<file path="config.mk">
export PLATFORM = asap7
export DESIGN_NAME = usb_tx_sched
export DESIGN_NICKNAME = d
export VERILOG_FILES = /design/src/rtl/usb_tx_pkg.sv /design/src/rtl/usb_bit_stuffer.sv /design/src/rtl/usb_tx_sched.sv
export SDC_FILE = /design/constraint.sdc
export NUM_CORES = 1
export LEC_CHECK = 0
export BUFFER_PORTS_ARGS = -buffer_cell BUFx3_ASAP7_75t_R
export CAP_MARGIN = 10
export CORE_UTILIZATION = 40
export CORNER = WC
export CTS_BUF_LIST = BUFx2_ASAP7_75t_R
export DETAILED_ROUTE_END_ITERATION = 10
export GPL_ROUTABILITY_DRIVEN = 0
export HOLD_SLACK_MARGIN = 8.0
export SYNTH_ARGS = -nofsm -noshare
export SYNTH_HDL_FRONTEND = slang
export SYNTH_SLANG_ARGS = --single-unit
export TNS_END_PERCENT = 5
</file>
<file path="constraint.sdc">
# times in ps, capacitances in fF
create_clock -name clk -period 477 [get_ports clk]
set_input_delay 47.7 -clock clk [delete_from_list [all_inputs] [get_ports clk]]
set_output_delay 47.7 -clock clk [all_outputs]
set_load 5 [all_outputs]
</file>
<file path="src/rtl/usb_tx_pkg.sv">
`default_nettype none
// ============================================================================
// Module      : usb_tx_pkg
// Description : Shared encodings, state type and defaults for the USB
//               transmit-side packet scheduler.
// Revision    : 1.0 - initial release
// ============================================================================
package usb_tx_pkg;

    // External bit-select mux encodings, one per packet source
    localparam logic [1:0] SEL_TOKEN  = 2'b01;
    localparam logic [1:0] SEL_DATA   = 2'b11;
    localparam logic [1:0] SEL_HSHAKE = 2'b10;

    // Default run length of 1s that forces a stuffed 0
    localparam int         STUFF_LEN_DEF = 6;

    // Default SYNC field, transmitted LSB first: 0,0,0,0,0,0,0,1
    localparam logic [7:0] SYNC_PAT_DEF  = 8'h80;

    // Packet sequencing states
    typedef enum logic [2:0] {
        ST_IDLE       = 3'd0,
        ST_SYNC       = 3'd1,
        ST_PAYLOAD    = 3'd2,
        ST_STUFF_TAIL = 3'd3,
        ST_EOP        = 3'd4,
        ST_EOP_J      = 3'd5
    } tx_state_t;

endpackage
`default_nettype wire

</file>
<file path="src/rtl/usb_bit_stuffer.sv">
`default_nettype none
// ============================================================================
// Module      : usb_bit_stuffer
// Description : Tracks the run of consecutive transmitted 1s and flags when
//               the next bit-time must carry a stuffed 0.
// Revision    : 1.0 - initial release
// ============================================================================
module usb_bit_stuffer
    import usb_tx_pkg::*;
#(
    parameter int STUFF_LEN = STUFF_LEN_DEF
) (
    input  logic clk,
    input  logic rst,
    input  logic bit_en,
    input  logic bit_in,
    input  logic load_one,
    input  logic clear,
    output logic stuff_now,
    output logic stuff_next
);

    localparam logic [2:0] c_LIMIT    = 3'(STUFF_LEN);
    localparam logic [2:0] c_LIMIT_M1 = 3'(STUFF_LEN - 1);

    logic [2:0] r_ones_cnt;

    // Run-length counter: seeded with 1 after SYNC, reset by a stuff bit or a 0
    always_ff @(posedge clk) begin
        if (rst) begin
            r_ones_cnt <= 3'd0;
        end else if (bit_en) begin
            if (load_one) begin
                r_ones_cnt <= 3'd1;
            end else if (clear) begin
                r_ones_cnt <= 3'd0;
            end else if (stuff_now) begin
                r_ones_cnt <= 3'd0;
            end else if (bit_in) begin
                r_ones_cnt <= r_ones_cnt + 3'd1;
            end else begin
                r_ones_cnt <= 3'd0;
            end
        end
    end

    // stuff_now: this bit-time is a stuff bit; stuff_next: consuming bit_in
    // now completes a run, so the following bit-time must be stuffed
    always_comb begin
        stuff_now  = (r_ones_cnt == c_LIMIT);
        stuff_next = !stuff_now && bit_in && (r_ones_cnt == c_LIMIT_M1);
    end

endmodule
`default_nettype wire

</file>
<file path="src/rtl/usb_tx_sched.sv">
`default_nettype none
// ============================================================================
// Module      : usb_tx_sched
// Description : Arbitrates handshake/token/data sources onto one serial
//               transmit lane and sequences SYNC, stuffed payload and EOP.
// Revision    : 1.0 - initial release
// ============================================================================
module usb_tx_sched
    import usb_tx_pkg::*;
#(
    parameter int         STUFF_LEN = STUFF_LEN_DEF,
    parameter logic [7:0] SYNC_PAT  = SYNC_PAT_DEF
) (
    input  logic       clk,
    input  logic       rst,
    input  logic       bit_en,
    input  logic       hs_req,
    input  logic       tok_req,
    input  logic       data_req,
    input  logic       hs_last,
    input  logic       tok_last,
    input  logic       data_last,
    input  logic       src_bit,
    output logic [1:0] sel,
    output logic       hs_rd,
    output logic       tok_rd,
    output logic       data_rd,
    output logic       tx_bit,
    output logic       tx_se0,
    output logic       tx_oe,
    output logic       busy,
    output logic       done
);

    tx_state_t  r_state, w_state_nxt;
    logic [1:0] r_sel, w_sel_nxt;
    logic [2:0] r_cnt, w_cnt_nxt;
    logic       r_eop, w_eop_nxt;
    logic       r_tx_bit, w_tx_bit_nxt;
    logic       r_tx_se0, w_tx_se0_nxt;
    logic       r_tx_oe, w_tx_oe_nxt;
    logic       r_done, w_done_nxt;

    logic       w_load_one;
    logic       w_consume;
    logic       w_last;
    logic       w_stuff_clear;
    logic       w_stuff_now;
    logic       w_stuff_next;

    // Outside PAYLOAD the run counter is forced to zero; the SYNC exit seeds it
    assign w_stuff_clear = (r_state != ST_PAYLOAD);

    usb_bit_stuffer #(
        .STUFF_LEN (STUFF_LEN)
    ) u_stuffer (
        .clk        (clk),
        .rst        (rst),
        .bit_en     (bit_en),
        .bit_in     (src_bit),
        .load_one   (w_load_one),
        .clear      (w_stuff_clear),
        .stuff_now  (w_stuff_now),
        .stuff_next (w_stuff_next)
    );

    // Final-bit flag of whichever source currently holds the grant
    always_comb begin
        case (r_sel)
            SEL_HSHAKE: w_last = hs_last;
            SEL_TOKEN:  w_last = tok_last;
            SEL_DATA:   w_last = data_last;
            default:    w_last = 1'b0;
        endcase
    end

    // Next-state and next-output logic; everything holds unless bit_en is high
    always_comb begin
        w_state_nxt  = r_state;
        w_sel_nxt    = r_sel;
        w_cnt_nxt    = r_cnt;
        w_eop_nxt    = r_eop;
        w_tx_bit_nxt = r_tx_bit;
        w_tx_se0_nxt = r_tx_se0;
        w_tx_oe_nxt  = r_tx_oe;
        w_done_nxt   = 1'b0;
        w_load_one   = 1'b0;
        w_consume    = 1'b0;

        if (bit_en) begin
            case (r_state)
                ST_IDLE: begin
                    w_tx_bit_nxt = 1'b1;
                    w_tx_se0_nxt = 1'b0;
                    w_tx_oe_nxt  = 1'b0;
                    // Requests only matter here; the grant is frozen until done
                    if (hs_req) begin
                        w_sel_nxt   = SEL_HSHAKE;
                        w_state_nxt = ST_SYNC;
                        w_cnt_nxt   = 3'd0;
                    end else if (tok_req) begin
                        w_sel_nxt   = SEL_TOKEN;
                        w_state_nxt = ST_SYNC;
                        w_cnt_nxt   = 3'd0;
                    end else if (data_req) begin
                        w_sel_nxt   = SEL_DATA;
                        w_state_nxt = ST_SYNC;
                        w_cnt_nxt   = 3'd0;
                    end
                end
                ST_SYNC: begin
                    w_tx_bit_nxt = SYNC_PAT[r_cnt];
                    w_tx_se0_nxt = 1'b0;
                    w_tx_oe_nxt  = 1'b1;
                    w_cnt_nxt    = r_cnt + 3'd1;
                    if (r_cnt == 3'd7) begin
                        // SYNC ends in a 1, which counts toward the first stuff run
                        w_state_nxt = ST_PAYLOAD;
                        w_load_one  = 1'b1;
                    end
                end
                ST_PAYLOAD: begin
                    w_tx_se0_nxt = 1'b0;
                    w_tx_oe_nxt  = 1'b1;
                    if (w_stuff_now) begin
                        // Stuff bit: source is not popped and its last flag is ignored
                        w_tx_bit_nxt = 1'b0;
                    end else begin
                        w_tx_bit_nxt = src_bit;
                        w_consume    = 1'b1;
                        if (w_last) begin
                            w_eop_nxt   = 1'b0;
                            w_state_nxt = w_stuff_next ? ST_STUFF_TAIL : ST_EOP;
                        end
                    end
                end
                ST_STUFF_TAIL: begin
                    w_tx_bit_nxt = 1'b0;
                    w_tx_se0_nxt = 1'b0;
                    w_tx_oe_nxt  = 1'b1;
                    w_eop_nxt    = 1'b0;
                    w_state_nxt  = ST_EOP;
                end
                ST_EOP: begin
                    w_tx_bit_nxt = 1'b0;
                    w_tx_se0_nxt = 1'b1;
                    w_tx_oe_nxt  = 1'b1;
                    w_eop_nxt    = r_eop + 1'b1;
                    if (r_eop) begin
                        w_state_nxt = ST_EOP_J;
                    end
                end
                ST_EOP_J: begin
                    w_tx_bit_nxt = 1'b1;
                    w_tx_se0_nxt = 1'b0;
                    w_tx_oe_nxt  = 1'b1;
                    w_state_nxt  = ST_IDLE;
                    w_done_nxt   = 1'b1;
                end
                default: begin
                    w_state_nxt = ST_IDLE;
                end
            endcase
        end
    end

    // Pop strobes to the granted source; suppressed while reset is applied
    always_comb begin
        hs_rd   = w_consume && !rst && (r_sel == SEL_HSHAKE);
        tok_rd  = w_consume && !rst && (r_sel == SEL_TOKEN);
        data_rd = w_consume && !rst && (r_sel == SEL_DATA);
    end

    // State, grant, counters and line outputs
    always_ff @(posedge clk) begin
        if (rst) begin
            r_state  <= ST_IDLE;
            r_sel    <= SEL_TOKEN;
            r_cnt    <= 3'd0;
            r_eop    <= 1'b0;
            r_tx_bit <= 1'b1;
            r_tx_se0 <= 1'b0;
            r_tx_oe  <= 1'b0;
            r_done   <= 1'b0;
        end else begin
            r_state  <= w_state_nxt;
            r_sel    <= w_sel_nxt;
            r_cnt    <= w_cnt_nxt;
            r_eop    <= w_eop_nxt;
            r_tx_bit <= w_tx_bit_nxt;
            r_tx_se0 <= w_tx_se0_nxt;
            r_tx_oe  <= w_tx_oe_nxt;
            r_done   <= w_done_nxt;
        end
    end

    assign sel    = r_sel;
    assign tx_bit = r_tx_bit;
    assign tx_se0 = r_tx_se0;
    assign tx_oe  = r_tx_oe;
    assign done   = r_done;
    assign busy   = (r_state != ST_IDLE);

endmodule
`default_nettype wire

</file>
==> results by group, run 1 <==
Worst hold path
  • Worst hold path depth: 3
  • Hold Crit Class: in -> reg

Worst setup path
  • CP endpoint kind: output pin
  • CP top delay family: simple AND/OR/NAND/NOR gates
  • CP Max Fanout: 4
  • Slowest-stage cell, CP: DFFHQNx1
  • Crit path required time: 429 ps
  • Worst EP arrival: between 400 and 500 ps
  • R2R depth: 6
  • CP Cell Sequence: NOR2x1, AND2x2, OR5x1, OR3x1, INVx1, BUFx3
  • Crit Path Category: reg -> out
  • Worst Path Buf+Inv: 2
  • Crit. path cell count: 6
  • Crit path largest cell delay: between 100 and 150 ps
  • Crit path launch type: flop

Place
  • Placed cell areas: ~18 um2
  • DP Worst Slack: ~68 ps
  • HPWL after detailed placement: approximately 240 um
  • Placed cells: approximately 190
  • Port bufs: 19

Pwr
  • Pwr per Cell Area: 5560 nW/um2
  • P_leak: around 0.23 uW
  • Max VDD drop: roughly 1200 uV
  • Final total power: between 100 and 150 uW

STA
  • Clock skew: between 5 and 6 ps
  • Worst rel slew slack: 68.9%
  • Crit path time final: about 470 ps
  • Max-slew violation count: 0
  • Final period utilization: a little over nine tenths
  • Worst-Margin Slew: about 100 ps
  • Setup ws final: 10.3 ps
  • Finish-stage setup viols: 0
  • Hold Fails Final Rpt: 0
  • Peak Freq: roughly 2.1 GHz
  • RSZ-0062 raised after global routing: true

Routing
  • Detailed-route wire length: ~300 um
  • Drt pass-1 iters: 2
  • Routed vias: 1242
  • Vias per cell: 6.12
  • DRC: 0
  • Antenna viol nets, final: 0
  • Wl on M2: roughly 120 um
  • M4 WL post-DR: 25 um
  • WL/cell: roughly 1.5 um
  • Initial DRC count: 27
  • Wire length on M3: 145 um

Yosys
  • Mapped Nets: ~140
  • Syn avg cell area: roughly 0.12 um2
  • Syn. warnings: 1
  • Asr flop ratio synth: 0%
  • Seq cells post-synth: 17
  • Register area share after synthesis: between 30 and 40%
  • Post-synth top flop: DFFHQNx1
  • Synth Cell Area: between 15 and 20 um2
  • Synth Instances: around 130
  • Synth unique cells: 37

Clocking
  • Clock buffer depth: 2
  • Clk sink count: 17
  • Skew-Pair Late Insertion Delay: roughly 66 ps
  • CTS clk-pin slew, worst paths: 47 ps
  • TritonCTS clock tree: built
  • Root buffer cell: BUFx2
  • CTS buffer count: 3
  • Max H-tree Level: 1

Final layout
  • Nets: about 170
  • Share of cells above drive strength 1: 40.8%
  • Finished Layout Cells: 203
  • Multi-input logic area: approximately 9.0 um2
  • Design area: around 19 um2
  • Register area: between 4 and 5 um2
  • Commonest non-fill, non-tap cells in the layout: INVx1, BUFx3, DFFHQNx1, BUFx2, AO21x1
  • Fillcell total: approximately 210
  • Layout Area Growth over Synthesis: 18.3%
  • Antenna cells: 0
  • Post-layout util: 48.6%
  • Leading cell type in the layout, fill and taps excluded: INVx1

Global route
  • GRT Residual Overflow: 0
  • First-pass GRT wire length: around 510 um
  • Vias in the first global route: between 1000 and 1500
  • Largest net degree at the start of global routing: 11
  • Global Route Usage Sum: 5.89%

Die
  • DIE HEIGHT: 8.35 um
  • Die Width: 8.35 um
  • Initial Util: between 40 and 50%
  • FP Rows: 23
  • Core Region: 39.2 um2
  • Die ar.: around 70 um2
  • I/O pin count: 20

Outcome
  • Status: completed

Flow run
  • Max Cap Violations: 0
area by class of cell:
cell class / instances / share of cell area (%)
Multi-Input combinational cell: 84 / 47.1
Sequential cell: 17 / 26.2
Timing Repair Buffer: 30 / 12.9
Tap cell: 46 / 7.04
Inverter: 22 / 5.20
Clock buffer: 4 / 1.53
synth_stat cells (2+ instances only):
library cell  count  area, um2
BUFx2             3      0.219
INVx1            20      0.875
DFFHQNx1         17       4.96
OA211x2           4      0.467
NOR3x1            3      0.481
AND2x2            7      0.612
AND3x2            2      0.204
AO21x1           10      0.875
AOI21x1           2      0.233
INVx2             2      0.117
NOR2x1            4      0.350
OR4x1             3      0.306
AND4x1            3      0.306
AOI211x1          3      0.525
OAI21x1           4      0.467
BUFx6f            2      0.292
AO221x1           2      0.292
NAND2x1           8      0.700
AND3x1            6      0.525
OR2x2             2      0.175
OR3x1             5      0.437
OA21x2            5      0.510
through the flow:
| step | TNS (ps) | hold slack, ps |
|---|---|---|
| floorplan | 0 | 69.9 |
| global placement | 0 | 82.5 |
| detailed placement | 0 | 83.3 |
| CTS | 0 | 17.1 |
| global route | -13.0 | 15.8 |
| finish | 0 | 18.9 |
layer usage:
metal	track usage (%)	up-vias	share of wire (%)
M6	0	0	0
M1	-	506	-
M5	2.54	0	4.6
M7	0	-	0
M3	10.9	70	48
M2	13.6	646	39
M4	1.88	20	8.2
tightest hold or removal path, delay by kind of cell:
family	cells	cell delay (ps)
AOI/OAI and AO/OA	1	30
buffers and inverters	1	23
and+or+nand+nor	1	13
cell families after synthesis:
group / after synthesis / share of synthesized area (%)
simple gates: 50 / 31.0
compound gates: 34 / 24.7
flops: 17 / 30.8
buf+inv: 31 / 13.5
registers in the layout, summed over array words and instances (netlist names), named ones only:
| name | flops |
|---|---|
| tx_bit | 1 |
| u_stuffer.r_ones_cnt | 3 |
| tx_oe | 1 |
| done | 1 |
| sel | 2 |
| tx_se0 | 1 |
| r_eop | 1 |
| r_cnt | 3 |
| r_state | 3 |
path summary, 6_finish.rpt:
path / startpoint / to / slack [ps]
max: u_stuffer.r_ones_cnt[1] / data_rd / 10
min: hs_req / sel[0] / 19
max reg2reg: r_state[0] / r_state[1] / 74
min reg2reg: tx_oe / tx_oe / 87
power breakdown:
group | internal [uW] | total, uW | switching (uW)
sequential | 39.2 | 43.5 | 4.28
clock | 6.65 | 17.2 | 10.5
combinational | 21.0 | 45.2 | 24.0
what timing repair did:
item                                    4_1_cts  5_1_grt
hold buffers                                  1        0
setup buffers                                 0        7
endpoints found under the hold margin         3        0
gates resized for setup                       2        0
pin swaps                                     0        2
endpoints found under the setup margin        3        3
Power figures use the tool's default switching activity.
==> run 2: changes to the inputs <==
--- a/config.mk
+++ b/config.mk
@@ -6,4 +6,5 @@
 export NUM_CORES = 1
 export LEC_CHECK = 0
+export ABC_AREA = 1
 export BUFFER_PORTS_ARGS = -buffer_cell BUFx3_ASAP7_75t_R
 export CAP_MARGIN = 10
@@ -14,4 +15,5 @@
 export GPL_ROUTABILITY_DRIVEN = 0
 export HOLD_SLACK_MARGIN = 8.0
+export SLEW_MARGIN = 20
 export SYNTH_ARGS = -nofsm -noshare
 export SYNTH_HDL_FRONTEND = slang
==> constraint.sdc (replaced) <==
# times in ps, capacitances in fF
create_clock -name clk -period 477 [get_ports clk]
set_input_delay 0 -clock clk [delete_from_list [all_inputs] [get_ports clk]]
set_output_delay 0 -clock clk [all_outputs]
set_load 5 [all_outputs]
==> results by group, run 2 <==
Pwr
  • Sequential Power Share: 36.2% (-4.9 points)
  • P_leak: 0.257 uW (+9.3%)
  • Pwr per Cell Area: 5720 nW/um2 (+2.9%)
  • Max VDD drop: 1290 uV (+4.5%)
  • Sw Ratio: 44.5% (+7.9 points)
  • Net Switching: 55.7 uW (+44%)
  • Int Pwr: 69.1 uW (+3.5%)
  • Clock power frac: 13.8% (-2.4 points)
  • Comb pwr share: 50.0% (+7.3 points)

Final layout
  • Largest regs: r_cnt: 3 flops, r_state: 3 flops, u_stuffer.r_ones_cnt: 3 flops
  • Layout Area Growth over Synthesis: 16.4%
  • Commonest non-fill, non-tap cells in the layout: INVx1, BUFx3, DFFHQNx1
  • Finished Layout Cells: 230 (+13%)
  • Nets: 191 (+14%)
  • Share of cells above drive strength 1: 32.2% (-8.5 points)
  • Leading cell type in the layout, fill and taps excluded: INVx1
  • Design area: 21.9 um2 (+15%)
  • Fillcell total: 246 (+17%)
  • Antenna cells: 0 (unchanged)

STA
  • Hold Fails Final Rpt: 0 (unchanged)
  • Setup TNS: 0 ps (unchanged)
  • Setup ws final: 63.6 ps (+53.3 ps)
  • Max-slew violation count: 0 (unchanged)
  • Worst-Margin Slew: 143 ps (+43.1 ps)
  • Crit path time final: 413 ps (-53.3 ps)
  • Peak Freq: 2.42 GHz (+13%)
  • Worst rel slew slack: 55.4% (-13 points)
  • RSZ-0062 raised after global routing: false
  • Finish-stage setup viols: 0 (unchanged)
  • Clock skew: 4.99 ps (-0.340 ps)
  • Hold Worst Slack: 8.96 ps (-9.89 ps)
  • Final period utilization: 86.7% (-11 points)

Yosys
  • Synth Instances: 156 (+18%)
  • Seq cells post-synth: 17 (unchanged)
  • Syn. warnings: 1 (unchanged)
  • Asr flop ratio synth: 0% (unchanged)
  • Area leader, netlist: DFFHQNx1
  • Synth Cell Area: 18.8 um2 (+17%)
  • Synth unique cells: 29 (-22%)
  • Mapped Nets: 166 (+17%)
  • Synth top area share: 26.4% (-4.4 points)
  • Most frequent cell after synthesis: INVx1
  • Syn avg cell area: 0.120 um2 (-1.3%)
  • Synth cell count leaders: INVx1, DFFHQNx1, AOI21x1, NOR2x1, NAND2x1
  • Top cells by area, synth: DFFHQNx1, AOI21x1, NAND3x1
  • Register area share after synthesis: 26.4% (-4.4 points)
  • Post-synth top flop: DFFHQNx1

Clocking
  • Root buffer cell: BUFx2
  • CTS clk-pin slew, worst paths: 47 ps (about the same)
  • Skew-Pair Late Insertion Delay: 66 ps (about the same)
  • TritonCTS clock tree: built
  • Clk sink count: 17 (unchanged)
  • Postcts setup bufs: 0 (unchanged)
  • Clock buffer depth: 2 (unchanged)
  • CTS buffer count: 3 (unchanged)
  • Max H-tree Level: 1 (unchanged)

Routing
  • Antenna viol nets, final: 0 (unchanged)
  • Drt pass-1 iters: 2 (unchanged)
  • Vias per cell: 5.76 (-5.9%)
  • Initial DRC count: 4 (-85%)
  • Detailed-route wire length: 342 um (+13%)
  • Routed vias: 1324 (+6.6%)
  • DRC: 0 (unchanged)
  • WL/cell: 1.49 um (-0.71%)

Global route
  • GRT Residual Overflow: 0 (unchanged)
  • Vias in the first global route: 1326 (+15%)
  • First-pass GRT wire length: 583 um (+14%)
  • Global Route Usage Sum: 5.92% (+0.035 points)
  • Largest net degree at the start of global routing: 10 (-1)

Worst setup path
  • CP endpoint kind: output pin
  • Crit path launch type: flop
  • CP Max Fanout: 7 (+3)
  • Slowest-stage cell, CP: DFFHQNx1
  • Worst EP arrival: 413 ps (-6 ps)
  • Cell repeated most along the worst path: AND3x1
  • Crit path largest cell delay: 139 ps (+36 ps)
  • Crit Path Category: reg -> out
  • Crit path required time: 477 ps (+48 ps)
  • CP Cell Sequence: INVx5, NOR3x2, AND3x1, AND3x1, BUFx3

Place
  • HPWL after detailed placement: 281 um (+18%)
  • Placed cell areas: 21.0 um2 (+16%)
  • Placed cells: 218 (+14%)
  • DP Worst Slack: 93.4 ps (+25.4 ps)
  • Port bufs: 19 (unchanged)

Die
  • Core Region: 45.9 um2 (+17%)
  • Initial Util: 40.9% (-0.14 points)
  • FP Rows: 25 (+8.7%)
  • I/O pin count: 20 (unchanged)
  • DIE HEIGHT: 8.85 um (+6.1%)
  • Die Width: 8.85 um (+6.1%)
  • Die ar.: 78.4 um2 (+13%)

Outcome
  • Status: completed

Worst hold path
  • Hold Crit Class: in -> reg

Flow run
  • Max Cap Violations: 0 (unchanged)
## run 2: critical path, delay by kind of cell (launching register included)
family,cells,cell delay [ps]
buf+inv,2,79
flops,1,139
simple gates,3,128
## run 2: kinds of logic (layout without fill, tap and decap cells)
| family | count (synthesis) | count (layout) | share of synthesized area (%) |
|---|---|---|---|
| buffers and inverters | 34 | 58 | 12.2 |
| and+or+nand+nor | 65 | 65 | 37.6 |
| AOI/OAI and AO/OA | 39 | 39 | 23.0 |
| xor gates and xnor gates | 1 | 1 | 0.853 |
| DFF | 17 | 17 | 26.4 |
## run 2: repair_timing
action / in CTS / in global routing
gates resized for setup: 0 / 0
setup endpoints to repair: 0 / 0
hold endpoints to repair: 16 / 0
hold buffers: 8 / 0
## run 2: power by group through the flow
stage          clock (uW)  combinational [uW]  sequential, uW
6_report             17.2                62.6            45.3
5_1_grt              18.4                65.9            45.6
4_1_cts              17.6                63.0            45.2
3_5_place_dp            0                61.9            46.7
3_3_place_gp            0                61.4            46.6
2_1_floorplan           0                59.6            43.1
## run 2: final cells by class
cell class | count | area (um2) | area share [%]
clock buffer | 4 | 0.292 | 1.33
inverter | 27 | 1.39 | 6.33
multi-input combinational | 105 | 11.5 | 52.8
sequential | 17 | 4.96 | 22.7
tap | 50 | 1.46 | 6.66
timing repair buffer | 27 | 2.25 | 10.3
## run 2: worst paths after layout
kind | start | endpoint | slack [ps] | cells past startpoint
worst min register to register | tx_bit | tx_bit | 100 | 3
worst max register to register | r_state[1] | r_state[2] | 88 | 7
worst min-delay path | bit_en | u_stuffer.r_ones_cnt[0] | 9 | 4
worst max-delay path | r_state[0] | hs_rd | 64 | 5
## run 2: metrics by stage
step                      utilization [%]  power, uW
after floorplan                         -        103
after global placement               45.7        108
after detailed placement             45.7        109
after CTS                            47.7        126
after global routing                 47.7        130
final                                47.7        125
## run 2: metal layers
layer / part of all wire (%) / global-route usage (%) / vias to the layer above / routed length (um)
M3: 49 / 12.2 / 47 / 169
M4: 7.9 / 2.61 / 12 / 27
M2: 40 / 12.8 / 716 / 138
M1: - / - / 549 / -
M7: 0 / 0 / - / 0
M5: 2.0 / 0.837 / 0 / 7
M6: 0 / 0 / 0 / 0
==> run 3: changes to the inputs <==
- CTS_BUF_LIST: BUFx2_ASAP7_75t_R -> BUFx16f_ASAP7_75t_R
==> results by group, run 3 (synthesis results as in run 2) <==
Worst setup path
  • Slowest-stage cell, CP: DFFHQNx1
  • Crit path launch type: flop
  • CP Cell Sequence: INVx5, NOR3x2, AND3x1, AND3x1, BUFx3
  • Crit path required time: 477 ps (about the same)
  • Worst EP arrival: 385 ps (-28 ps)
  • Crit Path Category: reg -> out
  • CP endpoint kind: output pin
  • Worst Path Buf+Inv: 2 (unchanged)
  • CP Max Fanout: 7 (unchanged)
  • Crit path largest cell delay: 128 ps (-11 ps)
  • Cell repeated most along the worst path: AND3x1
  • CP top delay family: flip-flops
  • Reg2reg setup slack: 96 ps (+8 ps)

STA
  • Worst-Margin Slew: 143 ps (-0.0173 ps)
  • Hold Worst Slack: 11.8 ps (+2.88 ps)
  • Max-slew violation count: 0 (unchanged)
  • Finish-stage setup viols: 0 (unchanged)
  • Setup TNS: 0 ps (unchanged)
  • Final period utilization: 80.8% (-5.9 points)
  • Crit path time final: 385 ps (-28.2 ps)
  • Hold Fails Final Rpt: 0 (unchanged)
  • Clock skew: 1.69 ps (-3.30 ps)
  • Worst rel slew slack: 55.4% (about the same)
  • Peak Freq: 2.60 GHz (+7.3%)
  • RSZ-0062 raised after global routing: false

Final layout
  • Nets: 185 (-3.1%)
  • Commonest non-fill, non-tap cells in the layout: INVx1, BUFx3, DFFHQNx1
  • Largest regs: r_cnt: 3 flops, r_state: 3 flops, u_stuffer.r_ones_cnt: 3 flops
  • Design area: 22.2 um2 (+1.3%)
  • Layout Area Growth over Synthesis: 17.9%
  • Leading cell type in the layout, fill and taps excluded: INVx1
  • Fillcell total: 239 (-2.8%)
  • Share of cells above drive strength 1: 29.3% (-2.9 points)
  • Antenna cells: 0 (unchanged)

Global route
  • Global Route Usage Sum: 5.83% (-0.094 points)
  • Vias in the first global route: 1295 (-2.3%)
  • GRT Residual Overflow: 0 (unchanged)
  • First-pass GRT wire length: 572 um (-1.9%)
  • Largest net degree at the start of global routing: 12 (+2)

Clocking
  • CTS clk-pin slew, worst paths: 14 ps (-33 ps)
  • Clock buffer depth: 2 (unchanged)
  • Postcts setup bufs: 0 (unchanged)
  • TritonCTS clock tree: built
  • Clk sink count: 17 (unchanged)
  • Max H-tree Level: 1 (unchanged)
  • Skew-Pair Late Insertion Delay: 50 ps (-17 ps)
  • CTS buffer count: 3 (unchanged)
  • Root buffer cell: BUFx16f

Routing
  • Wire length on M3: 168 um (-0.59%)
  • Wl on M2: 136 um (-1.4%)
  • Highest routed layer: M5
  • Detailed-route wire length: 339 um (-0.88%)
  • Vias per cell: 5.69 (-1.2%)
  • Antenna viol nets, final: 0 (unchanged)
  • M4 WL post-DR: 26 um (-3.7%)
  • DRC: 0 (unchanged)
  • WL/cell: 1.51 um (+1.8%)
  • Initial DRC count: 7 (+3)
  • Routed vias: 1274 (-3.8%)
  • Drt pass-1 iters: 2 (unchanged)

Die
  • Die ar.: 78.4 um2 (unchanged)
  • I/O pin count: 20 (unchanged)
  • DIE HEIGHT: 8.85 um (unchanged)
  • Initial Util: 40.9% (unchanged)
  • Die Width: 8.85 um (unchanged)
  • FP Rows: 25 (unchanged)
  • Core Region: 45.9 um2 (unchanged)

Pwr
  • Comb pwr share: 39.8% (-10 points)
  • Pwr per Cell Area: 7020 nW/um2 (+23%)
  • Sequential Power Share: 29.5% (-6.7 points)
  • Net Switching: 58.4 uW (+4.7%)
  • Sw Ratio: 37.5% (-7.0 points)
  • Int Pwr: 96.9 uW (+40%)
  • P_leak: 0.269 uW (+4.7%)
  • Max VDD drop: 2050 uV (+59%)
  • Clock power frac: 30.7% (+17 points)

Place
  • Placed cell areas: 21.0 um2 (unchanged)
  • Port bufs: 19 (unchanged)
  • HPWL after detailed placement: 281 um (unchanged)

Outcome
  • Status: completed

Flow run
  • Max Cap Violations: 0 (unchanged)

Worst hold path
  • Hold Crit Class: in -> reg
-- run 3: area by class of cell --
type                    instances  area, um2  area share, %
clock buffers                   3      0.962           4.34
clock inverters                 1     0.0437          0.197
flip-flops and latches         17       4.96           22.4
repair buffers                 21       1.81           8.16
well taps                      50       1.46           6.58
inverters                      27       1.39           6.25
multi-input cells             105       11.5           52.1
-- run 3: path summary, 6_finish.rpt --
check        startpoint                 endpoint  cells past startpoint
max          r_state[0]                    hs_rd                      5
min              bit_en  u_stuffer.r_ones_cnt[0]                      3
max reg2reg  r_state[1]               r_state[2]                      7
min reg2reg      tx_bit                   tx_bit                      3
-- run 3: worst min-delay path, cell delays in order --
cell	delay, ps
BUFx3	31
OA21x2	34
AOI21x1	13
-- run 3: power groups by stage --
stage / Clock (uW) / Combinational [uW] / Sequential (uW)
floorplan: 0 / 59.6 / 43.1
global placement: 0 / 61.4 / 46.6
detailed placement: 0 / 61.9 / 46.7
CTS: 48.0 / 62.3 / 46.0
global route: 49.1 / 65.1 / 46.4
finish: 47.7 / 61.9 / 46.0
-- run 3: per-stage QoR --
step	util, %	std cells	power (uW)	setup WS, ps
2_1_floorplan	-	156	103	130
3_3_place_gp	45.7	218	108	96.5
3_5_place_dp	45.7	218	109	93.4
4_1_cts	48.3	224	156	91.6
5_1_grt	48.3	224	161	77.3
6_report	48.3	224	156	91.8
-- run 3: timing repair --
action | CTS | global route
resized for setup | 0 | 0
endpoints found under the hold margin | 5 | 0
hold buffers | 2 | 0
-- run 3: metal layers --
layer,up-vias,GRT usage [%]
M1,537,-
M2,682,12.5
M3,43,12.2
M4,12,2.50
M5,0,0.837
M6,0,0
M7,-,0
